--- src/rtl/path_replayer_pkg.sv ---
// Shared constants for the maze path replayer: direction encoding,
// FSM state encoding and default widths.
package path_replayer_pkg;

    localparam int unsigned DEFAULT_COORD_W = 4;
    localparam int unsigned DEFAULT_CNT_W   = 5;
    localparam int unsigned DIR_W           = 2;
    localparam int unsigned STATE_W         = 2;

    // Move encoding as pushed by the solver
    localparam logic [DIR_W-1:0] DIR_RIGHT = 2'b00;
    localparam logic [DIR_W-1:0] DIR_DOWN  = 2'b01;
    localparam logic [DIR_W-1:0] DIR_LEFT  = 2'b10;
    localparam logic [DIR_W-1:0] DIR_UP    = 2'b11;

    localparam logic [STATE_W-1:0] IDLE = 2'd0;
    localparam logic [STATE_W-1:0] RUN  = 2'd1;
    localparam logic [STATE_W-1:0] FIN  = 2'd2;

endpackage

--- src/rtl/path_replayer_dir_undo.sv ---
// Combinational inverse of one solver move: returns the cell the move came from.
module dir_undo
    import path_replayer_pkg::*;
#(
    parameter int unsigned COORD_W = DEFAULT_COORD_W
) (
    input  logic [COORD_W-1:0] x,
    input  logic [COORD_W-1:0] y,
    input  logic [DIR_W-1:0]   dir,
    output logic [COORD_W-1:0] prev_x,
    output logic [COORD_W-1:0] prev_y
);

    // Coordinates wrap modulo the grid size
    always_comb begin
        prev_x = x;
        prev_y = y;
        case (dir)
            DIR_RIGHT: prev_x = x - COORD_W'(1);
            DIR_DOWN:  prev_y = y - COORD_W'(1);
            DIR_LEFT:  prev_x = x + COORD_W'(1);
            DIR_UP:    prev_y = y + COORD_W'(1);
        endcase
    end

endmodule

--- src/rtl/path_replayer.sv ---
// Drains the solver's direction stack after the goal is reached and streams
// the visited cells, goal first, over a valid/ready interface.
module path_replayer
    import path_replayer_pkg::*;
#(
    parameter int unsigned COORD_W = DEFAULT_COORD_W,
    parameter int unsigned CNT_W   = DEFAULT_CNT_W
) (
    input  logic               clk,
    input  logic               rst,
    input  logic               start,
    input  logic [COORD_W-1:0] goal_x,
    input  logic [COORD_W-1:0] goal_y,
    input  logic [1:0]         stack_data,
    input  logic               stack_empty,
    output logic               stack_pop,
    output logic [COORD_W-1:0] x_out,
    output logic [COORD_W-1:0] y_out,
    output logic               out_valid,
    input  logic               out_ready,
    output logic               busy,
    output logic               done,
    output logic [CNT_W-1:0]   steps
);

    logic [STATE_W-1:0] state;
    logic [STATE_W-1:0] state_nxt;
    logic [COORD_W-1:0] x_nxt;
    logic [COORD_W-1:0] y_nxt;
    logic [COORD_W-1:0] undo_x;
    logic [COORD_W-1:0] undo_y;
    logic [CNT_W-1:0]   steps_nxt;
    logic               out_valid_nxt;
    logic               busy_nxt;
    logic               done_nxt;
    logic               slot_free;

    dir_undo #(.COORD_W(COORD_W)) u_dir_undo (
        .x      (x_out),
        .y      (y_out),
        .dir    (stack_data),
        .prev_x (undo_x),
        .prev_y (undo_y)
    );

    always_ff @(posedge clk) begin
        if (rst) begin
            state <= IDLE;
        end else begin
            state <= state_nxt;
        end
    end

    // Next state, next outputs and the combinational pop strobe
    always_comb begin
        state_nxt     = state;
        x_nxt         = x_out;
        y_nxt         = y_out;
        out_valid_nxt = out_valid;
        steps_nxt     = steps;
        stack_pop     = 1'b0;
        slot_free     = !out_valid || out_ready;
        case (state)
            IDLE: begin
                if (start) begin
                    x_nxt         = goal_x;
                    y_nxt         = goal_y;
                    out_valid_nxt = 1'b1;
                    steps_nxt     = '0;
                    state_nxt     = RUN;
                end
            end
            RUN: begin
                if (slot_free) begin
                    if (!stack_empty) begin
                        stack_pop     = 1'b1;
                        x_nxt         = undo_x;
                        y_nxt         = undo_y;
                        out_valid_nxt = 1'b1;
                        steps_nxt     = steps + CNT_W'(1);
                    end else begin
                        out_valid_nxt = 1'b0;
                        state_nxt     = FIN;
                    end
                end
            end
            FIN: begin
                state_nxt = IDLE;
            end
            default: begin
                state_nxt = IDLE;
            end
        endcase
        busy_nxt = (state_nxt != IDLE);
        done_nxt = (state_nxt == FIN);
    end

    always_ff @(posedge clk) begin
        if (rst) begin
            x_out     <= '0;
            y_out     <= '0;
            out_valid <= 1'b0;
            busy      <= 1'b0;
            done      <= 1'b0;
            steps     <= '0;
        end else begin
            x_out     <= x_nxt;
            y_out     <= y_nxt;
            out_valid <= out_valid_nxt;
            busy      <= busy_nxt;
            done      <= done_nxt;
            steps     <= steps_nxt;
        end
    end

endmodule
--- config.mk ---
export PLATFORM = ihp-sg13g2
export DESIGN_NAME = path_replayer
export DESIGN_NICKNAME = d
export VERILOG_FILES = /design/src/rtl/path_replayer_pkg.sv /design/src/rtl/path_replayer_dir_undo.sv /design/src/rtl/path_replayer.sv
export SDC_FILE = /design/constraint.sdc
export NUM_CORES = 1
export LEC_CHECK = 0
export CAP_MARGIN = 0
export CORE_AREA = 25 25 110 96
export CTS_CLUSTER_SIZE = 4
export DETAILED_ROUTE_END_ITERATION = 10
export DIE_AREA = 0 0 135 121
export DONT_BUFFER_PORTS = 1
export SYNTH_ARGS = -nofsm -noshare
export SYNTH_HDL_FRONTEND = slang
export SYNTH_SLANG_ARGS = --single-unit
--- constraint.sdc ---
create_clock -name clk -period 1.2 [get_ports clk]
set_input_delay 0.36 -clock clk [delete_from_list [all_inputs] [get_ports clk]]
set_output_delay 0.36 -clock clk [all_outputs]
set_load 0.01 [all_outputs]
--- ihp-sg13g2_excerpts/config.mk ---
# From ihp-sg13g2/config.mk (excerpt)
# A value set with ?= is a default, which the design's own settings replace.
export DONT_USE_CELLS += \
sg13g2_lgcp_1 \
sg13g2_sighold \
sg13g2_slgcp_1 \
sg13g2_dfrbp_2
export IO_PLACER_V ?= Metal2
export IO_PLACER_H ?= Metal3
export MIN_ROUTING_LAYER    ?= Metal2
export MAX_ROUTING_LAYER    ?= Metal5
--- ihp-sg13g2_excerpts/tech.lef ---
# From ihp-sg13g2/lef/sg13g2_tech.lef (excerpt)
LAYER Metal2
  TYPE ROUTING ;
  DIRECTION VERTICAL ;
  PITCH 0.48 ;
  WIDTH 0.20 ;
END Metal2
LAYER Metal3
  TYPE ROUTING ;
  DIRECTION HORIZONTAL ;
  PITCH 0.42 ;
  WIDTH 0.20 ;
END Metal3
LAYER Metal4
  TYPE ROUTING ;
  DIRECTION VERTICAL ;
  PITCH 0.48 ;
  WIDTH 0.20 ;
END Metal4
LAYER Metal5
  TYPE ROUTING ;
  DIRECTION HORIZONTAL ;
  PITCH 0.42 ;
  WIDTH 0.20 ;
END Metal5
# From ihp-sg13g2/lef/sg13g2_stdcell.lef (excerpt)
SITE CoreSite
  CLASS CORE ;
  SIZE 0.48 BY 3.78 ;
END CoreSite
--- ihp-sg13g2_excerpts/setRC.tcl ---
# From ihp-sg13g2/setRC.tcl (excerpt)
# Resistance in kohm and capacitance in pF, per um of wire. Final timing uses extracted values instead.
set_layer_rc -layer Metal2 -resistance 2.53519E-03 -capacitance 1.69121E-04
set_layer_rc -layer Metal3 -resistance 1.54329E-03 -capacitance 1.82832E-04
set_layer_rc -layer Metal4 -resistance 6.31424E-04 -capacitance 1.66454E-04
set_layer_rc -layer Metal5 -resistance 6.84051E-04 -capacitance 8.57431E-05
set_wire_rc -signal -resistance 2.07259E-03 -capacitance 1.73072E-04
set_wire_rc -clock -resistance 2.48603E-03 -capacitance 1.44812E-04
--- ihp-sg13g2_excerpts/cells.lib ---
/* Excerpt of the cell library that the flow read, with its values unchanged. Cells: for some kinds
   of gate, the type with the most instances after synthesis (run 1). It also covers part of the
   worst setup path after synthesis (run 1). Delay tables are given for some arcs of that path, cut
   to the rows and columns near its slews and loads. Where several tables fit an arc's edges, the
   slowest sets its delay; tables that set no delay on this path are left out. The other tables are
   samples, cut to their first index points. Other cells, attributes and tables are omitted. */
/* ihp-sg13g2/lib/sg13g2_stdcell_typ_1p20V_25C.lib */
library (sg13g2_stdcell_typ_1p20V_25C) {
  delay_model : table_lookup;
  capacitive_load_unit (1,pf);
  leakage_power_unit : "1pW";
  time_unit : "1ns";
  voltage_unit : "1V";
  nom_temperature : 25;
  nom_voltage : 1.2;
  operating_conditions (sg13g2_stdcell_typ_1p20V_25C) {
    process : 1;
    temperature : 25;
    voltage : 1.2;
  }
  lu_table_template (TIMING_DELAY_7x7ds1) {
    variable_1 : input_net_transition;
    variable_2 : total_output_net_capacitance;
  }
  power_lut_template (passive_POWER_7x1ds1) {
    variable_1 : input_transition_time;
  }
  cell (sg13g2_a21oi_1) {
    area : 9.072;
    cell_leakage_power : 114.477;
    pin (Y) {
      direction : "output";
      function : "!((A1*A2)+B1)";
      max_capacitance : 0.3;
    }
    pin (A1) {
      direction : "input";
      capacitance : 0.00301392;
      rise_capacitance : 0.00298592;
      fall_capacitance : 0.00304192;
    }
    pin (A2) {
      direction : "input";
      capacitance : 0.00304949;
      rise_capacitance : 0.00309582;
      fall_capacitance : 0.00300316;
    }
    pin (B1) {
      direction : "input";
      capacitance : 0.00287829;
      rise_capacitance : 0.0029488;
      fall_capacitance : 0.00280779;
    }
  }
  cell (sg13g2_a221oi_1) {
    area : 14.5152;
    pin (Y) {
      direction : "output";
      function : "!((A1*A2)+(B1*B2)+C1)";
      max_capacitance : 0.3;
      timing () {
        related_pin : "A2";
        timing_sense : negative_unate;
        timing_type : combinational;
        when : "(A1 * B1 * !B2 * !C1)";
        cell_rise (TIMING_DELAY_7x7ds1) {
          index_1 ("0.0186, 0.0966");
          index_2 ("0.001, 0.0234");
          values ( \
            "0.118621, 0.318279", \
            "0.148888, 0.349803" \
          );
        }
      }
    }
    pin (A1) {
      direction : "input";
      capacitance : 0.00296655;
      rise_capacitance : 0.00294125;
      fall_capacitance : 0.00299185;
    }
    pin (A2) {
      direction : "input";
      capacitance : 0.00300247;
      rise_capacitance : 0.00305076;
      fall_capacitance : 0.00295419;
    }
    pin (B1) {
      direction : "input";
      capacitance : 0.00292453;
      rise_capacitance : 0.00291621;
      fall_capacitance : 0.00293285;
    }
    pin (B2) {
      direction : "input";
      capacitance : 0.00302059;
      rise_capacitance : 0.00308525;
      fall_capacitance : 0.00295594;
    }
    pin (C1) {
      direction : "input";
      capacitance : 0.0028559;
      rise_capacitance : 0.00293337;
      fall_capacitance : 0.00277843;
    }
  }
  cell (sg13g2_dfrbpq_1) {
    area : 48.9888;
    cell_leakage_power : 510.516;
    pin (Q) {
      direction : "output";
      function : "IQ";
      max_capacitance : 0.3;
    }
    pin (CLK) {
      direction : "input";
      capacitance : 0.00276968;
      rise_capacitance : 0.00296935;
      fall_capacitance : 0.00253673;
      internal_power () {
        rise_power (passive_POWER_7x1ds1) {
          index_1 ("0.0186, 0.0966");
          values ( \
            "0.0110468, 0.0106605" \
          );
        }
      }
    }
    pin (D) {
      direction : "input";
      capacitance : 0.00141962;
      rise_capacitance : 0.00140953;
      fall_capacitance : 0.00142972;
    }
    pin (RESET_B) {
      direction : "input";
      capacitance : 0.00508666;
      rise_capacitance : 0.00509659;
      fall_capacitance : 0.00507838;
    }
    ff (IQ,IQN) {
      clear : "RESET_B'";
      clocked_on : "CLK";
      next_state : "D";
    }
  }
  cell (sg13g2_nand2_1) {
    area : 7.2576;
    cell_leakage_power : 81.2456;
    pin (Y) {
      direction : "output";
      function : "!(A*B)";
      max_capacitance : 0.3;
    }
    pin (A) {
      direction : "input";
      capacitance : 0.00288593;
      rise_capacitance : 0.00292764;
      fall_capacitance : 0.00284422;
    }
    pin (B) {
      direction : "input";
      capacitance : 0.00297812;
      rise_capacitance : 0.00309603;
      fall_capacitance : 0.0028602;
    }
  }
  cell (sg13g2_nand2_2) {
    area : 10.8864;
    pin (Y) {
      direction : "output";
      function : "!(A*B)";
      max_capacitance : 0.6;
      timing () {
        related_pin : "B";
        timing_sense : negative_unate;
        timing_type : combinational;
        cell_rise (TIMING_DELAY_7x7ds1) {
          index_1 ("0.0966, 0.174, 0.3294, 0.6408");
          index_2 ("0.001, 0.0468");
          values ( \
            "0.0487727, 0.133504", \
            "0.0611994, 0.168046", \
            "0.0776601, 0.22231", \
            "0.0970966, 0.301209" \
          );
        }
      }
    }
    pin (A) {
      direction : "input";
      capacitance : 0.00559162;
      rise_capacitance : 0.00568422;
      fall_capacitance : 0.00549903;
    }
    pin (B) {
      direction : "input";
      capacitance : 0.00571313;
      rise_capacitance : 0.00595231;
      fall_capacitance : 0.00547395;
    }
  }
  cell (sg13g2_nand2b_1) {
    area : 9.072;
    pin (Y) {
      direction : "output";
      function : "!(!A_N*B)";
      max_capacitance : 0.3;
      timing () {
        related_pin : "A_N";
        timing_sense : positive_unate;
        timing_type : combinational;
        cell_rise (TIMING_DELAY_7x7ds1) {
          index_1 ("0.0186, 0.0966");
          index_2 ("0.001, 0.0234");
          values ( \
            "0.0520899, 0.117563", \
            "0.0854411, 0.151485" \
          );
        }
      }
    }
    pin (A_N) {
      direction : "input";
      capacitance : 0.00224218;
      rise_capacitance : 0.0022721;
      fall_capacitance : 0.00221226;
    }
    pin (B) {
      direction : "input";
      capacitance : 0.00302537;
      rise_capacitance : 0.00314371;
      fall_capacitance : 0.00290704;
    }
  }
  cell (sg13g2_nand4_1) {
    area : 10.8864;
    pin (Y) {
      direction : "output";
      function : "!(A*B*C*D)";
      max_capacitance : 0.3;
      timing () {
        related_pin : "D";
        timing_sense : negative_unate;
        timing_type : combinational;
        cell_fall (TIMING_DELAY_7x7ds1) {
          index_1 ("0.0186, 0.0966, 0.174");
          index_2 ("0.001, 0.0234, 0.039");
          values ( \
            "0.0829563, 0.26089, 0.383439", \
            "0.108794, 0.289985, 0.412895", \
            "0.1265, 0.313436, 0.436884" \
          );
        }
      }
    }
    pin (A) {
      direction : "input";
      capacitance : 0.00287103;
      rise_capacitance : 0.00290247;
      fall_capacitance : 0.00283958;
    }
    pin (B) {
      direction : "input";
      capacitance : 0.00301034;
      rise_capacitance : 0.00310698;
      fall_capacitance : 0.00291369;
    }
    pin (C) {
      direction : "input";
      capacitance : 0.00302907;
      rise_capacitance : 0.00313842;
      fall_capacitance : 0.00291972;
    }
    pin (D) {
      direction : "input";
      capacitance : 0.00299934;
      rise_capacitance : 0.00312127;
      fall_capacitance : 0.00287742;
    }
  }
  cell (sg13g2_nor2_1) {
    area : 7.2576;
    cell_leakage_power : 82.9235;
    pin (Y) {
      direction : "output";
      function : "!(A+B)";
      max_capacitance : 0.3;
    }
    pin (A) {
      direction : "input";
      capacitance : 0.00304068;
      rise_capacitance : 0.00301218;
      fall_capacitance : 0.00306918;
    }
    pin (B) {
      direction : "input";
      capacitance : 0.00291906;
      rise_capacitance : 0.00299277;
      fall_capacitance : 0.00284534;
    }
  }
  cell (sg13g2_o21ai_1) {
    area : 9.072;
    cell_leakage_power : 126.64;
    pin (Y) {
      direction : "output";
      function : "!((A1+A2)*B1)";
      max_capacitance : 0.3;
      timing () {
        related_pin : "B1";
        timing_sense : negative_unate;
        timing_type : combinational;
        when : "(!A1 * A2)";
        cell_fall (TIMING_DELAY_7x7ds1) {
          index_1 ("0.0186, 0.0966, 0.174");
          index_2 ("0.001, 0.0234, 0.039");
          values ( \
            "0.0305325, 0.125421, 0.189685", \
            "0.0513187, 0.164905, 0.230136", \
            "0.0623565, 0.198658, 0.268314" \
          );
        }
      }
    }
    pin (A1) {
      direction : "input";
      capacitance : 0.00337155;
      rise_capacitance : 0.00346418;
      fall_capacitance : 0.00327892;
    }
    pin (A2) {
      direction : "input";
      capacitance : 0.0033406;
      rise_capacitance : 0.00352754;
      fall_capacitance : 0.00315366;
    }
    pin (B1) {
      direction : "input";
      capacitance : 0.00320963;
      rise_capacitance : 0.00329962;
      fall_capacitance : 0.00311964;
    }
  }
}
## Use of the excerpt's cells after synthesis (run 1)

Instances and area:

| cell type | number | area of all instances (µm²) |
|---|---|---|
| o21ai_1 | 18 | 163.3 |
| dfrbpq_1 | 17 | 832.8 |
| nor2_1 | 12 | 87.1 |
| a21oi_1 | 11 | 99.8 |
| nand2_1 | 11 | 79.8 |
| nand2b_1 | 9 | 81.6 |
| a221oi_1 | 2 | 29.0 |
| nand2_2 | 1 | 10.9 |
| nand4_1 | 1 | 10.9 |
| other types (19) | 52 | 536.9 |
| total | 134 | 1,932.2 |

## Slew, load and delay along the worst setup path after synthesis (run 1)

OpenSTA, ideal clock, no wires.

- Path type: input port to flip-flop
- Input arrival: 0.3600 ns

Arcs:

| cell type | arc | transitions | input transition (ns) | load (pF) | arc delay (ns) |
|---|---|---|---|---|---|
| nand2b_1 | A_N->Y | rise->rise | 0.0000 | 0.0088 | 0.0669 |
| nand4_1 | D->Y | rise->fall | 0.0576 | 0.0144 | 0.2035 |
| nand2_2 | B->Y | fall->rise | 0.1962 | 0.0159 | 0.1001 |
| o21ai_1 | B1->Y | rise->fall | 0.0763 | 0.0030 | 0.0554 |
| a221oi_1 | A2->Y | fall->rise | 0.0439 | 0.0014 | 0.1321 |

- Data arrival time: 0.9179 ns
- Data required time: 1.0615 ns
- Setup slack: 0.1435 ns

==> qor.yml, run 1 <==
io_pins: 32
synth_most_common_cell: "o21ai_1"
max_stage_delay_ns: 0.25
drv_slew: 0
ys.flop_type: "dfrbpq_1"
total_power_w: 0.00132
p_sw_w: 0.000278
die_width_um: 135
pwr-share-comb_pct: 12.2
yosysWarnings: 1
drive_gt1_share_pct: 5.59
cap_violations: 0
first_global_vias: 974
fp.coreArea_mm2: 0.00575
setup_viol: 0
cp_cell_sequence: "nor2b_2 > nand4_1 > nand2_2 > o21ai_1 > a221oi_1"
hold_class: "in -> reg"
grt_usage_pct: 3.75
cts_buffers: 5
yosysSeqAreaShare_pct: 43.1
synth-seq-cells: 17
port_buffers: 0
fin_ws_ns: 0.0494
die_h_um: 121
rsz0062_at_grt: "false"
powerDensity_mw_per_mm2: 612
drc: 0
placedCellCount: 153
cts_hold_buf: 0
cts_max_level: 2
r2r_slack_ns: 0.05
tns_ns: 0
dpl_worst_slack_ns: 0.00734
synth_comb_area_leader: "simple AND/OR/NAND/NOR gates"
worst_path_max_delay_cell: "nand4_1"
worstSkewPairLatency_ns: 0.19
yosys.area_share.simple_pct: 29.7
grt_max_degree: 14
synth_top_cells_by_area: "dfrbpq_1 43%, o21ai_1 8.5%, a21oi_1 5.2%"
p_int_w: 0.00104
stdcell_count: 161
routedWlPerCell_um: 25.7
firstDrtPassIters: 4
yosys.area.top_type: "dfrbpq_1"
yosysTopAreaCellShare_pct: 43.1
yosys.area_share.xor_xnor_pct: 5.26
vias: 972
status: "finished, final reports clean"
yosys.cell_types.count: 28
avgViaCountPerCell: 6.04
placed_cell_area_mm2: 0.00206
area_growth_pct: 11.9
path_buf_inv: 0
synth_commonest_cells: "18 x o21ai_1, 17 x dfrbpq_1, 12 x nor2_1, 11 x a21oi_1, 11 x nand2_1"
routabilityCongestion: 0.481
grt_pass1_wl_um: 6470
ant_nets: 0
dieArea_mm2: 0.0163
drt_iter0_drc: 73
final_area_mm2: 0.00216
rows: 18
clk_pin_slew_ns: 0.04
fin_nets: 175
drt-total-wl_um: 4140
clock.fmax_mhz: 869
synthCells: 134
critPathCaptureType: "register"
diodes: 0
fin_skew_ns: 0.00389
synth_area_per_cell_um2: 14.4
drv_fanout: 0
syn_area_mm2: 0.00193
path_class: "reg -> reg"
tightestPinTransition_ns: 0.303
start_util_pct: 33.6
peakVddDrop_mv: 6.39
antenna_found_initial: 0
finalHoldViolations: 0
cts_root_buf: "buf_4"
switching_share_pct: 21.0
post-route-min-period_ns: 1.15
synth_compound_area_share_pct: 17.4
cts_tree: "done"
critPathMaxFanout: 6
nWellTaps: 0
synthMuxAreaShare_pct: 0.939
critPathRequiredTime_ns: 1.24
p_clk_share_pct: 23.2
fin_crit_sh_pct: 95.9
clock_path_buffers: 2
leakage_nw: 227
seq_power_share_pct: 64.6
worstPathArrival_ns: 1.19
grt_overflow: 0
worstSetupStartpointType: "register"
cp_top_family: "simple AND/OR/NAND/NOR gates"
cts_sinks: 17
dp_hpwl_um: 3350
relSlewSlack_pct: 87.9
-- final cells by class --
cell class / count / area [um2]
Timing Repair Buffer: 6 / 43.5
Sequential cell: 17 / 833
Multi-Input combinational cell: 107 / 1040
Clock buffer: 5 / 72.6
Tie cell: 17 / 123
Inverter: 6 / 32.7
Fill cell: 388 / 3590
Clock inverter: 3 / 16.3
-- timing repair --
item                                    in CTS  in global routing
endpoints found under the hold margin        0                  0
setup buffers                                0                  0
resized for setup                            1                  1
pin swaps                                    0                  2
endpoints found under the setup margin       1                  2
-- per-layer routing --
layer / wire length (um) / global-route usage [%] / part of all wire (%)
Metal2: 2280 / 9.64 / 55
Metal3: 1830 / 5.82 / 44
Metal4: 31 / 0 / 0.75
Metal5: 0 / 0 / 0
-- power by group through the flow --
stage | logic, W | clock network, W | registers, W
2_1_floorplan | 0.000134 | 0 | 0.000852
3_3_place_gp | 0.000154 | 0 | 0.000864
3_5_place_dp | 0.000156 | 0 | 0.000866
4_1_cts | 0.000158 | 0.000314 | 0.000857
5_1_grt | 0.000182 | 0.000339 | 0.000862
6_report | 0.000161 | 0.000307 | 0.000855
-- through the flow --
step	util (%)	hold slack, ns
floorplan	-	0.314
global placement	35.9	0.346
detailed placement	35.9	0.352
CTS	37.5	0.221
global route	37.6	0.216
finish	37.6	0.220
-- cells in the final DEF (no fill, tap or decap) --
cell type  count
o21ai_1       18
dfrbpq_1      17
tiehi         17
nor2_1        12
a21oi_1       11
nand2_1       11
inv_1          9
nand2b_1       8
nor3_1         8
buf_1          6
nor2b_1        5
and2_1         5
buf_4          5
a22oi_1        4
xnor2_1        4
xor2_1         3
and3_1         3
and4_1         2
nand3_1        2
a221oi_1       2
nand2b_2       1
nor3_2         1
nor2b_2        1
nand4_1        1
nand2_2        1
mux2_1         1
nor4_1         1
or2_1          1
or3_1          1
-- final timing paths --
| kind | cells past startpoint | end | from |
|---|---|---|---|
| worst max-delay path | 5 | y_out[0]$_SDFFE_PP0P_ | state[0]$_SDFF_PP0_ |
| worst min-delay path | 1 | x_out[0]$_SDFFE_PP0P_ | rst |
| worst max register to register | 5 | y_out[0]$_SDFFE_PP0P_ | state[0]$_SDFF_PP0_ |
| worst min register to register | 2 | y_out[3]$_SDFFE_PP0P_ | y_out[3]$_SDFFE_PP0P_ |
-- registers in the layout, indices dropped and copies added (netlist names) --
name	count
out_valid	1
steps	5
state	2
busy	1
x_out	4
y_out	4
-- kinds of logic (layout without fill, tap and decap cells) --
kind of cell              after synthesis  after routing
DFF                                    17             17
other                                   1             17
xor gates and xnor gates                7              7
muxes                                   1              1
AOI/OAI and AO/OA                      35             35
buffers and inverters                   9             20
and+or+nand+nor                        64             64
Note: power is estimated with default switching activity, not from simulation.
==> run 2, diff against run 1 <==
PLACE_DENSITY = 0.47   (was default)
==> qor.yml, run 2 (synthesized netlist as in run 1, its figures left out) <==
status: "finished, final reports clean"
powerDensity_mw_per_mm2: 603  # -1.4%
setup_viol: 0  # unchanged
cap_violations: 0  # unchanged
routedWlPerCell_um: 25.0  # -2.9%
grt_max_degree: 14  # unchanged
drt_iter0_drc: 61  # -16%
drive_gt1_share_pct: 6.71  # +1.1 points
finalHoldViolations: 0  # unchanged
grt_pass1_wl_um: 6360  # -1.7%
fin_nets: 178  # +1.7%
clk_pin_slew_ns: 0.04  # about the same
placed_cell_area_mm2: 0.00208  # +1.1%
diodes: 0  # unchanged
ff2ff_path_depth: 5  # unchanged
metal2Wirelength_um: 2180  # -4.4%
cts_max_level: 2  # unchanged
fin_crit_sh_pct: 92.8  # -3.1 points
relSlewSlack_pct: 86.9  # -1.0 points
tightestPinTransition_ns: 0.328  # +0.0252 ns
hold_class: "in -> reg"
io_pins: 32  # unchanged
drv_slew: 0  # unchanged
routed.top_layer: "Metal4"
avgViaCountPerCell: 5.74  # -5.0%
post-route-min-period_ns: 1.11  # -0.0375 ns
die_h_um: 121  # unchanged
cts_root_buf: "buf_4"
antenna_found_initial: 0  # unchanged
wl_metal3_um: 1890  # +3.7%
worstSkewPairLatency_ns: 0.18  # about the same
largest_reg_flops: 5  # unchanged
worstPathArrival_ns: 0.75  # -0.44 ns
routabilityCongestion: 0.496  # +3.0%
cts_tree: "done"
critPathRequiredTime_ns: 0.84  # -0.40 ns
ant_nets: 0  # unchanged
first_global_vias: 969  # -0.51%
clock.fmax_mhz: 898  # +3.4%
critPathMaxFanout: 5  # -1
grt_overflow: 0  # unchanged
final_cell_mix: "18 x o21ai_1, 17 x dfrbpq_1, 17 x tiehi"
dp_hpwl_um: 3220  # -3.7%
cts_hold_buf: 0  # unchanged
leakage_nw: 224  # -1.4%
critPathCaptureType: "primary output"
die_width_um: 135  # unchanged
firstDrtPassIters: 4  # unchanged
worstSetupStartpointType: "register"
start_util_pct: 33.6  # unchanged
fin_skew_ns: 0.00516  # +0.00128 ns
drv_fanout: 0  # unchanged
largestRegisters: "steps x5, x_out x4, y_out x4"
dr_wl_metal4_um: 20  # -35%
drt-total-wl_um: 4090  # -1.1%
drc: 0  # unchanged
hold_depth: 1  # unchanged
path_class: "reg -> out"
rsz0062_at_grt: "false"
grt_usage_pct: 3.67  # -0.082 points
cts_buffers: 5  # unchanged
final_area_mm2: 0.00219  # +1.3%
tns_ns: 0  # unchanged
dieArea_mm2: 0.0163  # unchanged
port_buffers: 0  # unchanged
fin_ws_ns: 0.0869  # +0.0375 ns
layout_commonest_cell: "o21ai_1"
nWellTaps: 0  # unchanged
cts_sinks: 17  # unchanged
largest_register: "steps"
clock_path_buffers: 2  # unchanged
rows: 18  # unchanged
cts_setup_buffers: 0  # unchanged
area_growth_pct: 13.3
dpl_worst_slack_ns: 0.0462  # +0.0388 ns
peakVddDrop_mv: 2.47  # -61%
vias: 941  # -3.2%
fp.coreArea_mm2: 0.00575  # unchanged
-- run 2: cell types whose count changed in the layout (fill, tap and decap cells not counted) --
| cell | previous run | this run |
|---|---|---|
| buf_2 | 0 | 1 |
| buf_1 | 6 | 8 |
| nor2b_2 | 1 | 2 |
| nor2b_1 | 5 | 4 |
-- run 2: layout make-up --
cell class | instances | area [um2]
fillers | 395 | 3560
clock buffers | 5 | 72.6
repair buffers | 9 | 67.1
flip-flops and latches | 17 | 833
multi-input cells | 107 | 1050
inverters | 6 | 32.7
clock inverters | 3 | 16.3
tie cells | 17 | 123
-- run 2: where the power goes --
group	switching (W)	internal, W
logic	0.0000917	0.0000732
registers	0.0000403	0.000814
clock network	0.000141	0.000161
total	0.000273	0.00105
-- run 2: worst max-delay path, cell delays in order (launching register included) --
cell and delay [ns]:
dfrbpq_1 0.22, nand2b_2 0.17, nor3_2 0.19
-- run 2: routing by layer --
layer / vias up / GRT usage, %
Metal1: 517 / -
Metal2: 422 / 8.69
Metal3: 2 / 6.27
Metal4: 0 / 0
Metal5: - / 0
-- run 2: what timing repair did --
action                                  in CTS  in global routing
hold endpoints to repair                     0                  0
pin swaps                                    0                  1
gates resized for setup                      1                  2
endpoints found under the setup margin       1                  1
-- run 2: stage by stage --
step	util (%)	cells	total power [W]	hold WS [ns]
final	38.1	164	0.00132	0.224
after detailed placement	36.3	156	0.00102	0.346
after global placement	36.3	156	0.00102	0.347
after global routing	38.1	164	0.00139	0.211
after floorplan	-	150	0.000986	0.314
after CTS	37.9	164	0.00133	0.219
-- run 2: path summary, 6_finish.rpt --
| kind | end | startpoint | slack, ns |
|---|---|---|---|
| setup reg to reg | y_out[0]$_SDFFE_PP0P_ | state[0]$_SDFF_PP0_ | 0.14 |
| hold reg to reg | y_out[3]$_SDFFE_PP0P_ | y_out[3]$_SDFFE_PP0P_ | 0.35 |
| setup / recovery | stack_pop | state[1]$_SDFF_PP0_ | 0.09 |
| hold / removal | x_out[0]$_SDFFE_PP0P_ | rst | 0.22 |
==> run 3, diff against run 2 <==
CELL_PAD_IN_SITES_DETAIL_PLACEMENT = 0   (was default)
CELL_PAD_IN_SITES_GLOBAL_PLACEMENT = 1   (was default)
PLACE_DENSITY = 0.59   (was 0.47)
==> qor.yml, run 3 (synthesized netlist as in run 1, its figures left out) <==
status: "finished, final reports clean"
grt_pass1_wl_um: 6320  # -0.68%
worstSkewPairLatency_ns: 0.19  # about the same
ant_nets: 0  # unchanged
final_cell_mix: "18 x o21ai_1, 17 x tiehi, 16 x dfrbpq_1"
fin_ws_ns: 0.0782  # -0.00872 ns
finalHoldViolations: 0  # unchanged
relSlewSlack_pct: 91.4  # +4.5 points
firstDrtPassIters: 4  # unchanged
avgViaCountPerCell: 5.68  # -0.97%
stdcell_count: 170  # +3.7%
cts_hold_buf: 0  # unchanged
largest_register: "steps"
drv_fanout: 0  # unchanged
fin_skew_ns: 0.00507  # -0.0000924 ns
drive_gt1_share_pct: 8.82  # +2.1 points
worstSetupStartpointType: "register"
start_util_pct: 33.6  # unchanged
die_width_um: 135  # unchanged
drc: 0  # unchanged
cts_buffers: 5  # unchanged
rsz0062_at_grt: "true"
diodes: 0  # unchanged
nWellTaps: 0  # unchanged
clock_path_buffers: 2  # unchanged
fin_nets: 184  # +3.4%
post-route-min-period_ns: 1.12  # +0.00872 ns
leakage_nw: 223  # -0.40%
fin_crit_sh_pct: 93.5  # +0.73 points
grt_usage_pct: 3.72  # +0.044 points
io_pins: 32  # unchanged
cts_sinks: 17  # unchanged
first_global_vias: 991  # +2.3%
drv_slew: 0  # unchanged
cts_root_buf: "buf_4"
layout_commonest_cell: "o21ai_1"
grt_overflow: 0  # unchanged
dieArea_mm2: 0.0163  # unchanged
grt_max_degree: 14  # unchanged
setup_viol: 0  # unchanged
clk_pin_slew_ns: 0.04  # about the same
tightestPinTransition_ns: 0.215  # -0.114 ns
antenna_found_initial: 0  # unchanged
hold_class: "in -> reg"
routabilityCongestion: 0.503  # +1.6%
worstPathArrival_ns: 0.76  # about the same
largestRegisters: "steps x5, x_out x4, y_out x4"
hold_ws_ns: 0.213  # -0.0112 ns
critPathCaptureType: "primary output"
powerDensity_mw_per_mm2: 599  # -0.70%
clock.fmax_mhz: 891  # -0.78%
dpl_worst_slack_ns: 0.0560  # +0.00978 ns
cap_violations: 0  # unchanged
routedWlPerCell_um: 24.6  # -1.5%
critPathMaxFanout: 4  # -1
placed_cell_area_mm2: 0.00212  # +1.7%
drt_iter0_drc: 44  # -28%
critPathRequiredTime_ns: 0.84  # about the same
dp_hpwl_um: 3320  # +3.0%
rows: 18  # unchanged
peakVddDrop_mv: 2.19  # -12%
cts_tree: "done"
port_buffers: 0  # unchanged
nFillCells: 384  # -2.8%
path_class: "reg -> out"
total_power_w: 0.00134  # +1.7%
largest_reg_flops: 5  # unchanged
die_h_um: 121  # unchanged
drt-total-wl_um: 4180  # +2.1%
cts_max_level: 2  # unchanged
placedCellCount: 160  # +2.6%
area_growth_pct: 16.1
vias: 966  # +2.7%
final_area_mm2: 0.00224  # +2.4%
fp.coreArea_mm2: 0.00575  # unchanged
[run 3: area by class of cell]
cell class                      count  area (um2)  share of cell area (%)
Multi-Input combinational cell    107        1040                    46.4
Timing Repair Buffer               15         123                    5.50
Inverter                            6        32.7                    1.46
Clock inverter                      3        16.3                   0.728
Tie cell                           17         123                    5.50
Sequential cell                    17         835                    37.2
Clock buffer                        5        72.6                    3.24
[run 3: path summary, 6_finish.rpt]
path                          startpoint                      to  slack, ns  depth (start not counted)
hold reg to reg   out_valid$_SDFFE_PP0P_  out_valid$_SDFFE_PP0P_       0.34                          2
setup / recovery  out_valid$_SDFFE_PP0P_               stack_pop       0.08                          4
hold / removal                       rst     state[0]$_SDFF_PP0_       0.21                          1
setup reg to reg     state[1]$_SDFF_PP0_   x_out[2]$_SDFFE_PP0P_       0.10                          8
[run 3: power breakdown]
part | internal, W | total, W | switching, W
logic | 0.0000822 | 0.000176 | 0.0000940
registers | 0.000815 | 0.000855 | 0.0000405
clock network | 0.000161 | 0.000311 | 0.000150
total | 0.00106 | 0.00134 | 0.000285
[run 3: metal layers]
layer,GRT usage (%),routed length [um],vias up
Metal1,-,-,531
Metal2,8.60,2130,427
Metal3,6.49,2030,8
Metal4,0,13,0
Metal5,0,0,-
[run 3: critical path, stage by stage (launching register included)]
cell,delay (ns)
dfrbpq_2,0.22
nor2b_2,0.13
buf_2,0.10
nor3_2,0.03
buf_2,0.09
[run 3: timing repair]
action,CTS,global route
pin swaps,0,1
gates resized for setup,1,5
hold endpoints to repair,0,0
endpoints found under the setup margin,1,5
setup buffers,1,1
[run 3: per-stage QoR]
stage,TNS (ns),utilization [%]
after global routing,-0.0163,39.0
after CTS,0,38.6
after global placement,0,36.9
after floorplan,0,-
final,0,39.0
after detailed placement,0,36.9
